[src/rtl/dramsync_reset_seq.sv]
// -----------------------------------------------------------------------------
// dramsync_reset_seq
//
// Clock-start and reset sequencer for the DRAM clocking tree. It runs on the
// 100 MHz reference clock. It waits for a filtered PLL lock, then holds the
// DRAM domain in power-on reset for POR_CYCLES. Next it releases the clock
// divider reset, and after that starts the edge clock. This order makes
// sync2x (200 MHz) and dramsync (100 MHz) start phase-aligned. Only after
// these steps does it release dramsync_rst to the PHY and controller.
//
// Parameters:
//   LOCK_FILTER  consecutive high pll_locked samples needed before the
//                sequence proceeds (>= 1)
//   POR_CYCLES   power-on reset dwell in clk cycles (>= 1)
//   STEP_CYCLES  dwell of each clock-start step in clk cycles (>= 1)
//
// Ports:
//   clk           in   100 MHz reference clock
//   rst_n         in   asynchronous active-low reset
//   pll_locked    in   PLL lock, already synchronised to clk
//   restart       in   one-cycle request to rerun the whole sequence
//   eclk_stop     out  edge-clock sync stop (1 = stopped)
//   clkdiv_rst    out  clock divider reset (1 = in reset)
//   dramsync_rst  out  DRAM domain reset (1 = in reset)
//   ready         out  high while the sequence is in RUN
//   restarts      out  saturating count of aborted/restarted sequences
//
// Configuration macro:
//   DRAMSYNC_RESET_SEQ_LOCK_MON_EN
//     Defined:   loss of PLL lock while in RUN aborts back to WAIT_LOCK.
//     Undefined: pll_locked is ignored in RUN, so only restart leaves RUN.
//   The production build is expected to define this macro.
//   Lock loss always aborts the earlier sequence states, in either build.
// -----------------------------------------------------------------------------
module dramsync_reset_seq #(
    parameter int LOCK_FILTER = 16,
    parameter int POR_CYCLES  = 60000,
    parameter int STEP_CYCLES = 8
) (
    input  logic       clk,
    input  logic       rst_n,
    input  logic       pll_locked,
    input  logic       restart,
    output logic       eclk_stop,
    output logic       clkdiv_rst,
    output logic       dramsync_rst,
    output logic       ready,
    output logic [7:0] restarts
);

    // One counter width serves both the lock filter and the dwell counter.
    // It is sized for the largest parameter, so a load value always fits.
    localparam int MAX_AB    = (LOCK_FILTER > POR_CYCLES) ? LOCK_FILTER : POR_CYCLES;
    localparam int MAX_PARAM = (MAX_AB > STEP_CYCLES) ? MAX_AB : STEP_CYCLES;
    localparam int CNT_W     = $clog2(MAX_PARAM) + 1;

    // The dwell counter is loaded with N-1. The state then advances on the
    // edge that samples zero, which gives a dwell of exactly N cycles.
    localparam logic [CNT_W-1:0] LOCK_LAST = CNT_W'(LOCK_FILTER - 1);
    localparam logic [CNT_W-1:0] POR_LOAD  = CNT_W'(POR_CYCLES - 1);
    localparam logic [CNT_W-1:0] STEP_LOAD = CNT_W'(STEP_CYCLES - 1);
    localparam logic [CNT_W-1:0] CNT_ZERO  = '0;
    localparam logic [CNT_W-1:0] CNT_ONE   = CNT_W'(1);

    typedef enum logic [2:0] {
        ST_WAIT_LOCK   = 3'd0,
        ST_POR_WAIT    = 3'd1,
        ST_RELEASE_DIV = 3'd2,
        ST_START_ECLK  = 3'd3,
        ST_RUN         = 3'd4
    } state_e;

    state_e           state_q,        state_d;
    logic [CNT_W-1:0] lock_cnt_q,     lock_cnt_d;
    logic [CNT_W-1:0] dwell_cnt_q,    dwell_cnt_d;
    logic [7:0]       restarts_q,     restarts_d;
    logic             eclk_stop_q,    eclk_stop_d;
    logic             clkdiv_rst_q,   clkdiv_rst_d;
    logic             dramsync_rst_q, dramsync_rst_d;
    logic             ready_q,        ready_d;

    logic             lock_abort_en;
    logic             abort;

    // lock_abort_en is true in the states where loss of lock counts as an
    // abort. RUN is included only when lock monitoring is built in.
`ifdef DRAMSYNC_RESET_SEQ_LOCK_MON_EN
    assign lock_abort_en = 1'b1;
`else
    assign lock_abort_en = (state_q != ST_RUN);
`endif

    // Any abort source is one event. If restart and lock loss arrive in the
    // same cycle, the restart counter still increments only once.
    assign abort = (state_q != ST_WAIT_LOCK) &&
                   (restart || (!pll_locked && lock_abort_en));

    // Next-state and counter logic.
    // The outputs are decoded from the next state. Because they are
    // registered, they change on the same edge as the state register.
    always_comb begin
        state_d     = state_q;
        lock_cnt_d  = lock_cnt_q;
        dwell_cnt_d = dwell_cnt_q;
        restarts_d  = restarts_q;

        if (abort) begin
            state_d     = ST_WAIT_LOCK;
            lock_cnt_d  = CNT_ZERO;
            dwell_cnt_d = CNT_ZERO;
            if (restarts_q != 8'hFF) begin
                restarts_d = restarts_q + 8'd1;
            end
        end else begin
            case (state_q)
                ST_WAIT_LOCK: begin
                    // A restart in this state only clears the lock filter.
                    // It does not count as a restart.
                    if (restart || !pll_locked) begin
                        lock_cnt_d = CNT_ZERO;
                    end else if (lock_cnt_q == LOCK_LAST) begin
                        state_d     = ST_POR_WAIT;
                        lock_cnt_d  = CNT_ZERO;
                        dwell_cnt_d = POR_LOAD;
                    end else begin
                        lock_cnt_d = lock_cnt_q + CNT_ONE;
                    end
                end

                ST_POR_WAIT: begin
                    if (dwell_cnt_q == CNT_ZERO) begin
                        state_d     = ST_RELEASE_DIV;
                        dwell_cnt_d = STEP_LOAD;
                    end else begin
                        dwell_cnt_d = dwell_cnt_q - CNT_ONE;
                    end
                end

                ST_RELEASE_DIV: begin
                    if (dwell_cnt_q == CNT_ZERO) begin
                        state_d     = ST_START_ECLK;
                        dwell_cnt_d = STEP_LOAD;
                    end else begin
                        dwell_cnt_d = dwell_cnt_q - CNT_ONE;
                    end
                end

                ST_START_ECLK: begin
                    if (dwell_cnt_q == CNT_ZERO) begin
                        state_d     = ST_RUN;
                        dwell_cnt_d = CNT_ZERO;
                    end else begin
                        dwell_cnt_d = dwell_cnt_q - CNT_ONE;
                    end
                end

                ST_RUN: begin
                    state_d = ST_RUN;
                end

                default: begin
                    state_d     = ST_WAIT_LOCK;
                    lock_cnt_d  = CNT_ZERO;
                    dwell_cnt_d = CNT_ZERO;
                end
            endcase
        end

        // The states are ordered so that the divider leaves reset while the
        // edge clock is still stopped. The DRAM reset is released only after
        // both clocks are running.
        eclk_stop_d    = 1'b1;
        clkdiv_rst_d   = 1'b1;
        dramsync_rst_d = 1'b1;
        ready_d        = 1'b0;
        case (state_d)
            ST_RELEASE_DIV: begin
                clkdiv_rst_d = 1'b0;
            end
            ST_START_ECLK: begin
                eclk_stop_d  = 1'b0;
                clkdiv_rst_d = 1'b0;
            end
            ST_RUN: begin
                eclk_stop_d    = 1'b0;
                clkdiv_rst_d   = 1'b0;
                dramsync_rst_d = 1'b0;
                ready_d        = 1'b1;
            end
            default: begin
                eclk_stop_d    = 1'b1;
                clkdiv_rst_d   = 1'b1;
                dramsync_rst_d = 1'b1;
                ready_d        = 1'b0;
            end
        endcase
    end

    // State, counter and output registers. An asynchronous reset forces
    // every output to its safe value at once, without waiting for a clock.
    always_ff @(posedge clk or negedge rst_n) begin
        if (!rst_n) begin
            state_q        <= ST_WAIT_LOCK;
            lock_cnt_q     <= CNT_ZERO;
            dwell_cnt_q    <= CNT_ZERO;
            restarts_q     <= 8'd0;
            eclk_stop_q    <= 1'b1;
            clkdiv_rst_q   <= 1'b1;
            dramsync_rst_q <= 1'b1;
            ready_q        <= 1'b0;
        end else begin
            state_q        <= state_d;
            lock_cnt_q     <= lock_cnt_d;
            dwell_cnt_q    <= dwell_cnt_d;
            restarts_q     <= restarts_d;
            eclk_stop_q    <= eclk_stop_d;
            clkdiv_rst_q   <= clkdiv_rst_d;
            dramsync_rst_q <= dramsync_rst_d;
            ready_q        <= ready_d;
        end
    end

    assign eclk_stop    = eclk_stop_q;
    assign clkdiv_rst   = clkdiv_rst_q;
    assign dramsync_rst = dramsync_rst_q;
    assign ready        = ready_q;
    assign restarts     = restarts_q;

endmodule

[config.mk]
export PLATFORM = asap7
export DESIGN_NAME = dramsync_reset_seq
export DESIGN_NICKNAME = d
export VERILOG_FILES = /design/src/rtl/dramsync_reset_seq.sv
export SDC_FILE = /design/constraint.sdc
export NUM_CORES = 1
export LEC_CHECK = 0
export BUFFER_PORTS_ARGS = -buffer_cell BUFx2_ASAP7_75t_R
export CORE_MARGIN = 1
export CORE_UTILIZATION = 45
export CORNER = TC
export CTS_BUF_LIST = BUFx4_ASAP7_75t_R
export CTS_CLUSTER_DIAMETER = 5
export CTS_CLUSTER_SIZE = 30
export DETAILED_ROUTE_END_ITERATION = 8
export PLACE_DENSITY_LB_ADDON = 0.08
export SLEW_MARGIN = 30
export SYNTH_ARGS = -nofsm -noshare
export SYNTH_HDL_FRONTEND = slang
export SYNTH_SLANG_ARGS = --single-unit
[constraint.sdc]
# times in ps, capacitances in fF
create_clock -name clk -period 300 [get_ports clk]
set_input_delay 45 -clock clk [delete_from_list [all_inputs] [get_ports clk]]
set_output_delay 45 -clock clk [all_outputs]
set_load 10 [all_outputs]
[asap7_excerpts/config.mk]
# From asap7/config.mk (excerpt)
# The design's config.mk overrides what is set with ?=.
export DONT_USE_CELLS          = *x1p*_ASAP7* *xp*_ASAP7*
export DONT_USE_CELLS          += SDF* ICG*
export MIN_ROUTING_LAYER       ?= M2
export MIN_CLK_ROUTING_LAYER   ?= M4
export MAX_ROUTING_LAYER       ?= M7
[asap7_excerpts/tech.lef]
# From asap7/lef/asap7_tech_1x_201209.lef (excerpt)
LAYER M1
  TYPE ROUTING ;
  DIRECTION VERTICAL ;
  PITCH 0.036 ;
  WIDTH 0.018 ;
END M1
LAYER M2
  TYPE ROUTING ;
  DIRECTION HORIZONTAL ;
  WIDTH 0.018 ;
  PITCH 0.045 0.036 ;
END M2
LAYER M3
  TYPE ROUTING ;
  DIRECTION VERTICAL ;
  PITCH 0.036 ;
  WIDTH 0.018 ;
END M3
LAYER M4
  TYPE ROUTING ;
  DIRECTION HORIZONTAL ;
  PITCH 0.048 ;
  WIDTH 0.024 ;
END M4
LAYER M5
  TYPE ROUTING ;
  DIRECTION VERTICAL ;
  PITCH 0.048 ;
  WIDTH 0.024 ;
END M5
LAYER M6
  TYPE ROUTING ;
  DIRECTION HORIZONTAL ;
  PITCH 0.064 ;
  WIDTH 0.032 ;
END M6
LAYER M7
  TYPE ROUTING ;
  DIRECTION VERTICAL ;
  PITCH 0.064 ;
  WIDTH 0.032 ;
  TYPE ROUTING ;
  DIRECTION VERTICAL ;
END M7
# From asap7/lef/asap7sc7p5t_28_R_1x_220121a.lef (excerpt)
SITE asap7sc7p5t
  CLASS CORE ;
  SIZE 0.054 BY 0.270 ;
END asap7sc7p5t
[asap7_excerpts/setRC.tcl]
# From asap7/setRC.tcl (excerpt)
# Resistance in kohm and capacitance in fF, per um of wire. Final timing uses extracted values instead.
set_layer_rc -layer M2 -resistance 4.62311E-02 -capacitance 1.84542E-01
set_layer_rc -layer M3 -resistance 3.63251E-02 -capacitance 1.53955E-01
set_layer_rc -layer M4 -resistance 2.03083E-02 -capacitance 1.89434E-01
set_layer_rc -layer M5 -resistance 1.93005E-02 -capacitance 1.71593E-01
set_layer_rc -layer M6 -resistance 1.18619E-02 -capacitance 1.76146E-01
set_layer_rc -layer M7 -resistance 1.25311E-02 -capacitance 1.47030E-01
set_wire_rc -signal -resistance 3.23151E-02 -capacitance 1.73323E-01
set_wire_rc -clock -resistance 5.13971E-02 -capacitance 1.44549E-01
[asap7_excerpts/cells.lib]
/* Parts of the Liberty data used for synthesis and timing (excerpt, values as in the source). It
   holds, for a selection of cell families, the type with the most instances after synthesis. It
   also covers part of the worst setup path after layout. Some of that path's arcs have their delay
   table, in full. The other tables are samples, cut to their first index points. Units and nominal
   conditions, the same in each file, are given once. Other cells, attributes and tables are
   omitted. */
/* asap7/lib/NLDM/asap7sc7p5t_INVBUF_RVT_TT_nldm_220122.lib.gz */
library (asap7sc7p5t_INVBUF_RVT_TT_nldm_211120) {
  delay_model : table_lookup;
  capacitive_load_unit (1,ff);
  leakage_power_unit : "1pW";
  time_unit : "1ps";
  voltage_unit : "1V";
  input_threshold_pct_fall : 50;
  input_threshold_pct_rise : 50;
  nom_temperature : 25;
  nom_voltage : 0.7;
  output_threshold_pct_fall : 50;
  output_threshold_pct_rise : 50;
  slew_lower_threshold_pct_fall : 10;
  slew_lower_threshold_pct_rise : 10;
  slew_upper_threshold_pct_fall : 90;
  slew_upper_threshold_pct_rise : 90;
  operating_conditions (PVT_0P7V_25C) {
    process : 1;
    temperature : 25;
    voltage : 0.7;
  }
  cell (INVx1_ASAP7_75t_R) {
    area : 0.04374;
    leakage_power () {
      value : 51.1588;
    }
    pin (Y) {
      direction : output;
      function : "!A";
    }
    pin (A) {
      direction : input;
      capacitance : 0.619928;
    }
  }
}
/* asap7/lib/NLDM/asap7sc7p5t_OA_RVT_TT_nldm_211120.lib.gz */
library (asap7sc7p5t_OA_RVT_TT_nldm_211120) {
  lu_table_template (delay_template_7x7_x1) {
    variable_1 : input_net_transition;
    variable_2 : total_output_net_capacitance;
  }
  cell (OA21x2_ASAP7_75t_R) {
    area : 0.10206;
    pin (Y) {
      direction : output;
      function : "(A1 * B) + (A2 * B)";
      timing () {
        related_pin : "A1";
        timing_sense : positive_unate;
        timing_type : combinational;
        cell_rise (delay_template_7x7_x1) {
          index_1 ("5, 10, 20, 40, 80, 160, 320");
          index_2 ("1.44, 2.88, 5.76, 11.52, 23.04, 46.08, 92.16");
          values ( \
            "21.0349, 24.7127, 31.0961, 42.888, 65.8592, 111.526, 202.702", \
            "22.5516, 26.2269, 32.6024, 44.4034, 67.3865, 113.053, 204.213", \
            "25.8528, 29.4723, 35.859, 47.6353, 70.6087, 116.278, 207.46", \
            "31.4207, 35.1185, 41.488, 53.3278, 76.3307, 122.024, 213.208", \
            "39.0918, 42.889, 49.3248, 61.2205, 84.3366, 130.022, 221.215", \
            "49.5126, 53.5061, 60.0619, 71.9549, 95.0135, 140.977, 232.102", \
            "62.9081, 67.4055, 74.4146, 86.3333, 109.276, 155.125, 246.276" \
          );
        }
      }
    }
    pin (A1) {
      direction : input;
      capacitance : 0.554684;
    }
    pin (A2) {
      direction : input;
      capacitance : 0.584891;
    }
    pin (B) {
      direction : input;
      capacitance : 0.572654;
    }
  }
}
/* asap7/lib/NLDM/asap7sc7p5t_SEQ_RVT_TT_nldm_220123.lib */
library (asap7sc7p5t_SEQ_RVT_TT_nldm_220123) {
  power_lut_template (passive_power_template_7x1) {
    variable_1 : input_transition_time;
  }
  cell (DFFASRHQNx1_ASAP7_75t_R) {
    area : 0.37908;
    leakage_power () {
      value : 288.555;
    }
    pin (QN) {
      direction : output;
      function : "IQN";
    }
    pin (CLK) {
      direction : input;
      capacitance : 0.462899;
      internal_power () {
        when : "(!D * !RESETN * !SETN * !QN)";
        rise_power (passive_power_template_7x1) {
          index_1 ("5, 10");
          values ( \
            "0.267014, 0.264108" \
          );
        }
      }
    }
    pin (D) {
      direction : input;
      capacitance : 0.561679;
    }
    pin (RESETN) {
      direction : input;
      capacitance : 0.73979;
    }
    pin (SETN) {
      direction : input;
      capacitance : 1.07945;
    }
    ff (IQN,IQNN) {
      clear : "!SETN";
      clocked_on : "CLK";
      next_state : "!D";
      preset : "!RESETN";
    }
  }
}
/* asap7/lib/NLDM/asap7sc7p5t_SIMPLE_RVT_TT_nldm_211120.lib.gz */
library (asap7sc7p5t_SIMPLE_RVT_TT_nldm_211120) {
  lu_table_template (delay_template_7x7_x1) {
    variable_1 : input_net_transition;
    variable_2 : total_output_net_capacitance;
  }
  power_lut_template (power_template_7x7_x1) {
    variable_1 : input_transition_time;
    variable_2 : total_output_net_capacitance;
  }
  cell (AND3x1_ASAP7_75t_R) {
    area : 0.08748;
    leakage_power () {
      value : 100.76;
    }
    pin (Y) {
      direction : output;
      function : "(A * B * C)";
      internal_power () {
        related_pin : "C";
        rise_power (power_template_7x7_x1) {
          index_1 ("5, 10, 20");
          index_2 ("0.72, 1.44, 2.88");
          values ( \
            "0.0961498, 0.100344, 0.104852", \
            "0.092988, 0.09699, 0.101525", \
            "0.0883267, 0.0919577, 0.0942104" \
          );
        }
      }
    }
    pin (A) {
      direction : input;
      capacitance : 0.589755;
    }
    pin (B) {
      direction : input;
      capacitance : 0.553015;
    }
    pin (C) {
      direction : input;
      capacitance : 0.55229;
    }
  }
  cell (AND4x1_ASAP7_75t_R) {
    area : 0.10206;
    pin (Y) {
      direction : output;
      function : "(A * B * C * D)";
      timing () {
        related_pin : "B";
        timing_sense : positive_unate;
        timing_type : combinational;
        cell_rise (delay_template_7x7_x1) {
          index_1 ("5, 10, 20, 40, 80, 160, 320");
          index_2 ("0.72, 1.44, 2.88, 5.76, 11.52, 23.04, 46.08");
          values ( \
            "27.9987, 32.177, 39.1535, 51.4281, 74.5674, 120.1, 210.929", \
            "29.0644, 33.2194, 40.2012, 52.5087, 75.6358, 121.175, 212.004", \
            "31.2459, 35.3909, 42.3627, 54.6418, 77.7874, 123.332, 214.163", \
            "35.6354, 39.8292, 46.6872, 59.0501, 82.215, 127.782, 218.62", \
            "42.0412, 46.3338, 53.5603, 66.1227, 89.52, 135.085, 225.929", \
            "51.1618, 55.6198, 62.8849, 75.5051, 99.0719, 145.125, 235.973", \
            "64.4875, 69.4905, 77.0431, 90.1199, 113.503, 159.265, 250.59" \
          );
        }
      }
    }
    pin (A) {
      direction : input;
      capacitance : 0.59462;
    }
    pin (B) {
      direction : input;
      capacitance : 0.552521;
    }
    pin (C) {
      direction : input;
      capacitance : 0.549304;
    }
    pin (D) {
      direction : input;
      capacitance : 0.567779;
    }
  }
}
== Word-level counts from Yosys, hierarchy flattened ==
Cells that the tools add are included.
Widths: inputs -> output; s select.

* $add $sub $neg: 3
* Eq/ne operators: 14
* Mux-type cells: 21
* Reductions and logical operators: 14

{| class="wikitable"
|+ Operators by type and width
! operator !! count
|-
| $mux 17 || 8
|-
| $pmux 17 s4 || 1
|-
| $pmux 17 s2 || 1
|-
| $mux 3 || 6
|-
| $add 17x1->17 const B || 1
|-
| $eq 17x4->1 const B || 1
|-
| $logic_not 17->1 || 1
|-
| $sub 17x1->17 const B || 1
|-
| $pmux 3 s5 || 1
|-
| $eq 3x2->1 const B || 4
|-
| $ne 3x3->1 const B || 3
|-
| $add 8x1->8 const B || 1
|-
| $ne 8x8->1 const B || 1
|-
| $eq 3x3->1 const B || 2
|-
| $mux 1 || 4
|-
| $reduce_or 2->1 || 2
|-
| $reduce_or 4->1 || 1
|-
| $eq 3x1->1 const B || 1
|-
| $logic_not 3->1 || 1
|-
| $reduce_and 3->1 || 1
|-
| $reduce_bool 3->1 || 1
|-
| $reduce_or 3->1 || 1
|-
| $logic_and 1x1->1 || 2
|-
| $logic_or 1x1->1 || 2
|-
| 4 further kinds || 4
|}

* Register bits after elaboration: 49
* Input port bits: 4
* Output and inout bits: 12
* Word-level logic and storage cells: 60

== Longest topological paths before layout ==
* Depth in word-level cells: 8
* Gate-level depth with buffers: 9
* Gate-level depth less buffers: 6

== Worst setup path after synthesis ==
OpenSTA, ideal clock, no wires.

* Kind: register -> register
* Start point: reg ready (netlist name)
* End point: reg dwell_cnt_q[12]
* Setup time: 28.1 ps
* Arrival time: 274.5 ps
* Data required time: 271.9 ps
* Path slack: -2.6 ps
* Stages on the path, launching flop included: 9
* Path buffers: 3
* Clock period less this slack: 302.6 ps
* Cell sequence: DFFASRHQNx1 > INVx2 > AO21x1 > BUFx2 > AO21x1 > BUFx3 > BUFx6f > OA21x2 > OAI22x1

{| class="wikitable"
|+ RTL lines
! what !! line !! text
|-
| to (signal assigned) || 214 || <nowiki>dwell_cnt_q <= dwell_cnt_d;</nowiki>
|-
| to (decl) || 75 || <nowiki>logic [CNT_W-1:0] dwell_cnt_q, dwell_cnt_d;</nowiki>
|}

== Worst setup path after layout ==
* Start point: reg lock_cnt_q[8]
* End point: reg dwell_cnt_q[3]

* Cells in the longest elaborated chain, start to end: 3

{| class="wikitable"
|+ RTL lines
! what !! line !! text
|-
| from (decl) || 74 || <nowiki>logic [CNT_W-1:0] lock_cnt_q, lock_cnt_d;</nowiki>
|-
| from (signal assigned) || 213 || <nowiki>lock_cnt_q <= lock_cnt_d;</nowiki>
|-
| $eq 17x4->1 || 121 || <nowiki>end else if (lock_cnt_q == LOCK_LAST) begin</nowiki>
|-
| $ne 3x3->1 (no source line) || - ||
|-
| $reduce_and 3->1 (no source line) || - ||
|}

No other way between the ends.
A chain may end at the register's enable or synchronous reset.

== Cells and area after synthesis, for the excerpt's cell types ==
{| class="wikitable"
|+ Cells by type
! library cell !! count !! area (sq um)
|-
| DFFASRHQNx1 || 48 || 18.196
|-
| AND3x1 || 26 || 2.274
|-
| INVx1 || 25 || 1.094
|-
| OA21x2 || 13 || 1.327
|-
| AND4x1 || 9 || 0.919
|-
| types not in the excerpt (29) || 148 || 15.732
|-
| total || 269 || 39.541
|}

== Cell delays on the worst setup path of the routed design ==
Extracted parasitics: loads include the wires, and delays are computed at the effective capacitance, not at the whole load.

* Kind: register -> register
* Clock arrival at the launching flip-flop: 56.2 ps

{| class="wikitable"
|+ Arcs
! library cell !! pins !! transitions !! wire delay to the input (ps) !! slew at the input (ps) !! fanout !! load capacitance (fF) !! arc delay (ps)
|-
| DFFASRHQNx1 || CLK -> QN || rise -> rise || 0.0 || 25.8 || 3 || 2.29 || 68.0
|-
| AND4x1 || B -> Y || rise -> rise || 0.3 || 34.6 || 1 || 0.92 || 35.6
|-
| AND4x1 || D -> Y || rise -> rise || 0.1 || 16.5 || 1 || 1.34 || 35.0
|-
| AND3x4 || C -> Y || rise -> rise || 0.2 || 20.6 || 4 || 3.80 || 32.5
|-
| AO21x1 || A1 -> Y || rise -> rise || 0.5 || 16.8 || 3 || 2.69 || 27.8
|-
| BUFx6f || A -> Y || rise -> rise || 0.2 || 28.3 || 13 || 9.89 || 26.2
|-
| OA211x2 || B -> Y || rise -> rise || 2.5 || 22.0 || 1 || 0.67 || 28.8
|-
| OA21x2 || A1 -> Y || rise -> rise || 0.1 || 11.6 || 1 || 0.60 || 20.9
|}

* Arrival time: 334.9 ps
* Data required time: 341.9 ps
* Path slack: 7.0 ps

==> out/qor.csv <==
metric,value,unit
status,completed,
fin_skew,4.22,ps
cpLargestDelayFamily,simple AND/OR/NAND/NOR gates,
drt_wl_total,690,um
clk_latency,58,ps
setup_viol,0,
drive_gt1_frac,0.290,
final_util,0.557,
areaGrowthSynthToFinish,20.8,%
seq_area_frac_synth,0.460,
firstDrtPassIters,3,
port_buffers,15,
path_depth,7,
dp_hpwl,525,um
ff2ff_path_depth,7,
tns,0,ps
drc,0,
hold_violations,0,
place.gp.congestion,0.522,
tritoncts,built,
setup.worst_path.end,dwell_cnt_q[3]$_DFFE_PN0P_,
r2r_end,dwell_cnt_q[3]$_DFFE_PN0P_,
regToRegSetupSlack,7,ps
ys.flop_type,DFFASRHQNx1,
grt_pass1_wl,1.18,mm
holdWs,11.8,ps
r2r_start,lock_cnt_q[8]$_DFFE_PN0P_,
start_kind,flip-flop,
grtUsageTotal,0.0703,
slew_headroom,0.662,
ctsResizeCount,0,
fin_crit_sh,0.977,
cp_slowest_stage_delay,68,ps
arrival,335,ps
rsz0062_at_grt,no,
max_cap_viol_count,0,
min_path_type,input port to asynchronous set/reset pin,
io_pins,16,
slowest_stage,DFFASRHQNx1,
cp_max_fo,13,
die_area,129,um2
cts-root-buf,BUFx4,
crit_chain,AND4x1 > AND4x1 > AND3x4 > AO21x1 > BUFx6f > OA211x2 > OA21x2,
grt_overflow,0,
fill_cells,495,
startpoint,lock_cnt_q[8]$_DFFE_PN0P_,
yosysWarnings,1,
yosysUniqueCellTypes,34,
layout_min_cycle_time,293,ps
crit_path_frequent_cell,AND4x1,
routedWlPerCell,1.59,um
antenna_left,0,
num_rows,34,
avgViaCountPerCell,6.51,
avgSynthCellArea,0.147,um2
nNetsFinal,368,
die_width,11.4,um
synth_area,39.5,um2
async_flop_share,1.00,
ir_drop,0.00262,V
clk_path_buf_depth,2,
crit_required,342,ps
dr.first_iter.drc_count,62,
worst_pin_slew,108,ps
htreeDepth,2,
grt_max_degree,28,
synth_seq_cells,48,
syn_inst,269,
cp_num_buf_inv,1,
via_count,2817,
cts_inserted_buffers,5,
slew_viol_final,0,
start_util,0.461,
leakage,37.8,nW
numClockSinks,48,
core,85.8,um2
cp-end-kind,flip-flop,
path_clk_slew,27,ps
power_density,6660,nW/um2
diodes,0,
fmax,3410,MHz
grt_pass1_vias,2583,
critPathKind,flip-flop to flip-flop,
dieHeight,11.4,um
-- report_power, final --
group | switching, W | leakage, nW | total (W) | internal (W)
clock network | 0.0000608 | 0.870 | 0.0000995 | 0.0000387
logic | 0.0000360 | 29.0 | 0.0000598 | 0.0000238
registers | 0.0000117 | 7.97 | 0.000159 | 0.000147
-- Yosys cell counts (all sizes together) (2+ instances only) --
cell | instances | area [um2]
AND2 | 7 | 0.612
AND3 | 27 | 2.48
AND4 | 10 | 1.04
AND5 | 3 | 0.525
AO21 | 19 | 1.66
AOI21 | 11 | 1.28
BUF | 8 | 0.758
DFFASRHQN | 48 | 18.2
INV | 28 | 1.27
NAND2 | 20 | 1.87
NAND3 | 2 | 0.321
NOR2 | 7 | 0.671
OA21 | 13 | 1.33
OA211 | 9 | 1.05
OAI21 | 13 | 1.52
OAI22 | 2 | 0.292
OR3 | 16 | 1.40
OR4 | 10 | 1.02
XNOR2 | 6 | 0.962
XOR2 | 4 | 0.642
-- metal layers --
metal	track usage	up-vias	routed length [um]
M4	0.0217	9	64
M1	-	1092	-
M3	0.127	126	312
M5	0.0146	0	10
M7	0	-	0
M2	0.183	1590	302
M6	0	0	0
-- area by class of cell --
type / instances / area (um2) / share of cell area
clock buffer: 6 / 0.612 / 0.0128
clock inverter: 2 / 0.146 / 0.00305
inverter: 28 / 1.28 / 0.0269
multi-input combinational: 184 / 19.3 / 0.404
sequential: 48 / 18.2 / 0.381
tap: 68 / 1.98 / 0.0415
tie: 48 / 2.10 / 0.0440
timing repair buffer: 49 / 4.17 / 0.0873
-- how the worst min path moves through the flow --
stage               cells after the start  slack (ps)                       start                    endpoint
finish                                  2          12                       rst_n  lock_cnt_q[14]$_DFFE_PN0P_
global route                            2          11                       rst_n  lock_cnt_q[14]$_DFFE_PN0P_
CTS                                     2          12                       rst_n  lock_cnt_q[14]$_DFFE_PN0P_
detailed placement                      1          60     restarts[7]$_DFFE_PN0P_     restarts[7]$_DFFE_PN0P_
global placement                        1          59  dwell_cnt_q[7]$_DFFE_PN0P_  dwell_cnt_q[7]$_DFFE_PN0P_
floorplan                               0          18                       rst_n        clkdiv_rst$_DFF_PN1_
-- state kept, by name, indices dropped and copies added (netlist names) --
register,cells
state_q,2
dwell_cnt_q,17
dramsync_rst,1
ready,1
restarts,8
eclk_stop,1
clkdiv_rst,1
lock_cnt_q,17
-- cell usage in the layout (no fill, tap or decap), types with 13 or more instances in the layout --
cell / n
DFFASRHQNx1: 48
TIEHIx1: 48
BUFx3: 31
AND3x1: 26
INVx1: 25
AO21x1: 19
NAND2x1: 18
OR3x1: 16
BUFx2: 16
OA21x2: 13
OAI21x1: 13
-- worst reg2reg max path, stage delays in order (launching register included) --
cell	delay, ps
DFFASRHQNx1	68
AND4x1	36
AND4x1	35
AND3x4	33
AO21x1	28
BUFx6f	26
OA211x2	31
OA21x2	21
-- logic make-up (layout without fill, tap and decap cells) --
logic type | Yosys count | in the layout | share of synthesized area
flip-flops | 48 | 48 | 0.460
XOR/XNOR | 10 | 10 | 0.0406
AND/OR/NAND/NOR | 105 | 105 | 0.260
AO/OA/AOI/OAI | 69 | 69 | 0.187
other | 1 | 48 | 0.00111
buffers and inverters | 36 | 85 | 0.0513
-- repair_timing --
action,in CTS,in global routing
endpoints found under the setup margin,0,2
hold buffers,1,0
setup buffers,0,1
hold endpoints to repair,6,0
-- through the flow --
step / power [W] / instances / worst slack (ps) / area [um2]
floorplan: 0.000205 / 316 / 3.75 / 41.6
global placement: 0.000222 / 423 / 14.2 / 46.8
detailed placement: 0.000223 / 423 / 11.2 / 46.8
CTS: 0.000320 / 432 / 5.06 / 47.7
global route: 0.000330 / 433 / 0.236 / 47.8
finish: 0.000318 / 433 / 6.98 / 47.8
Power figures use the tool's default switching activity.
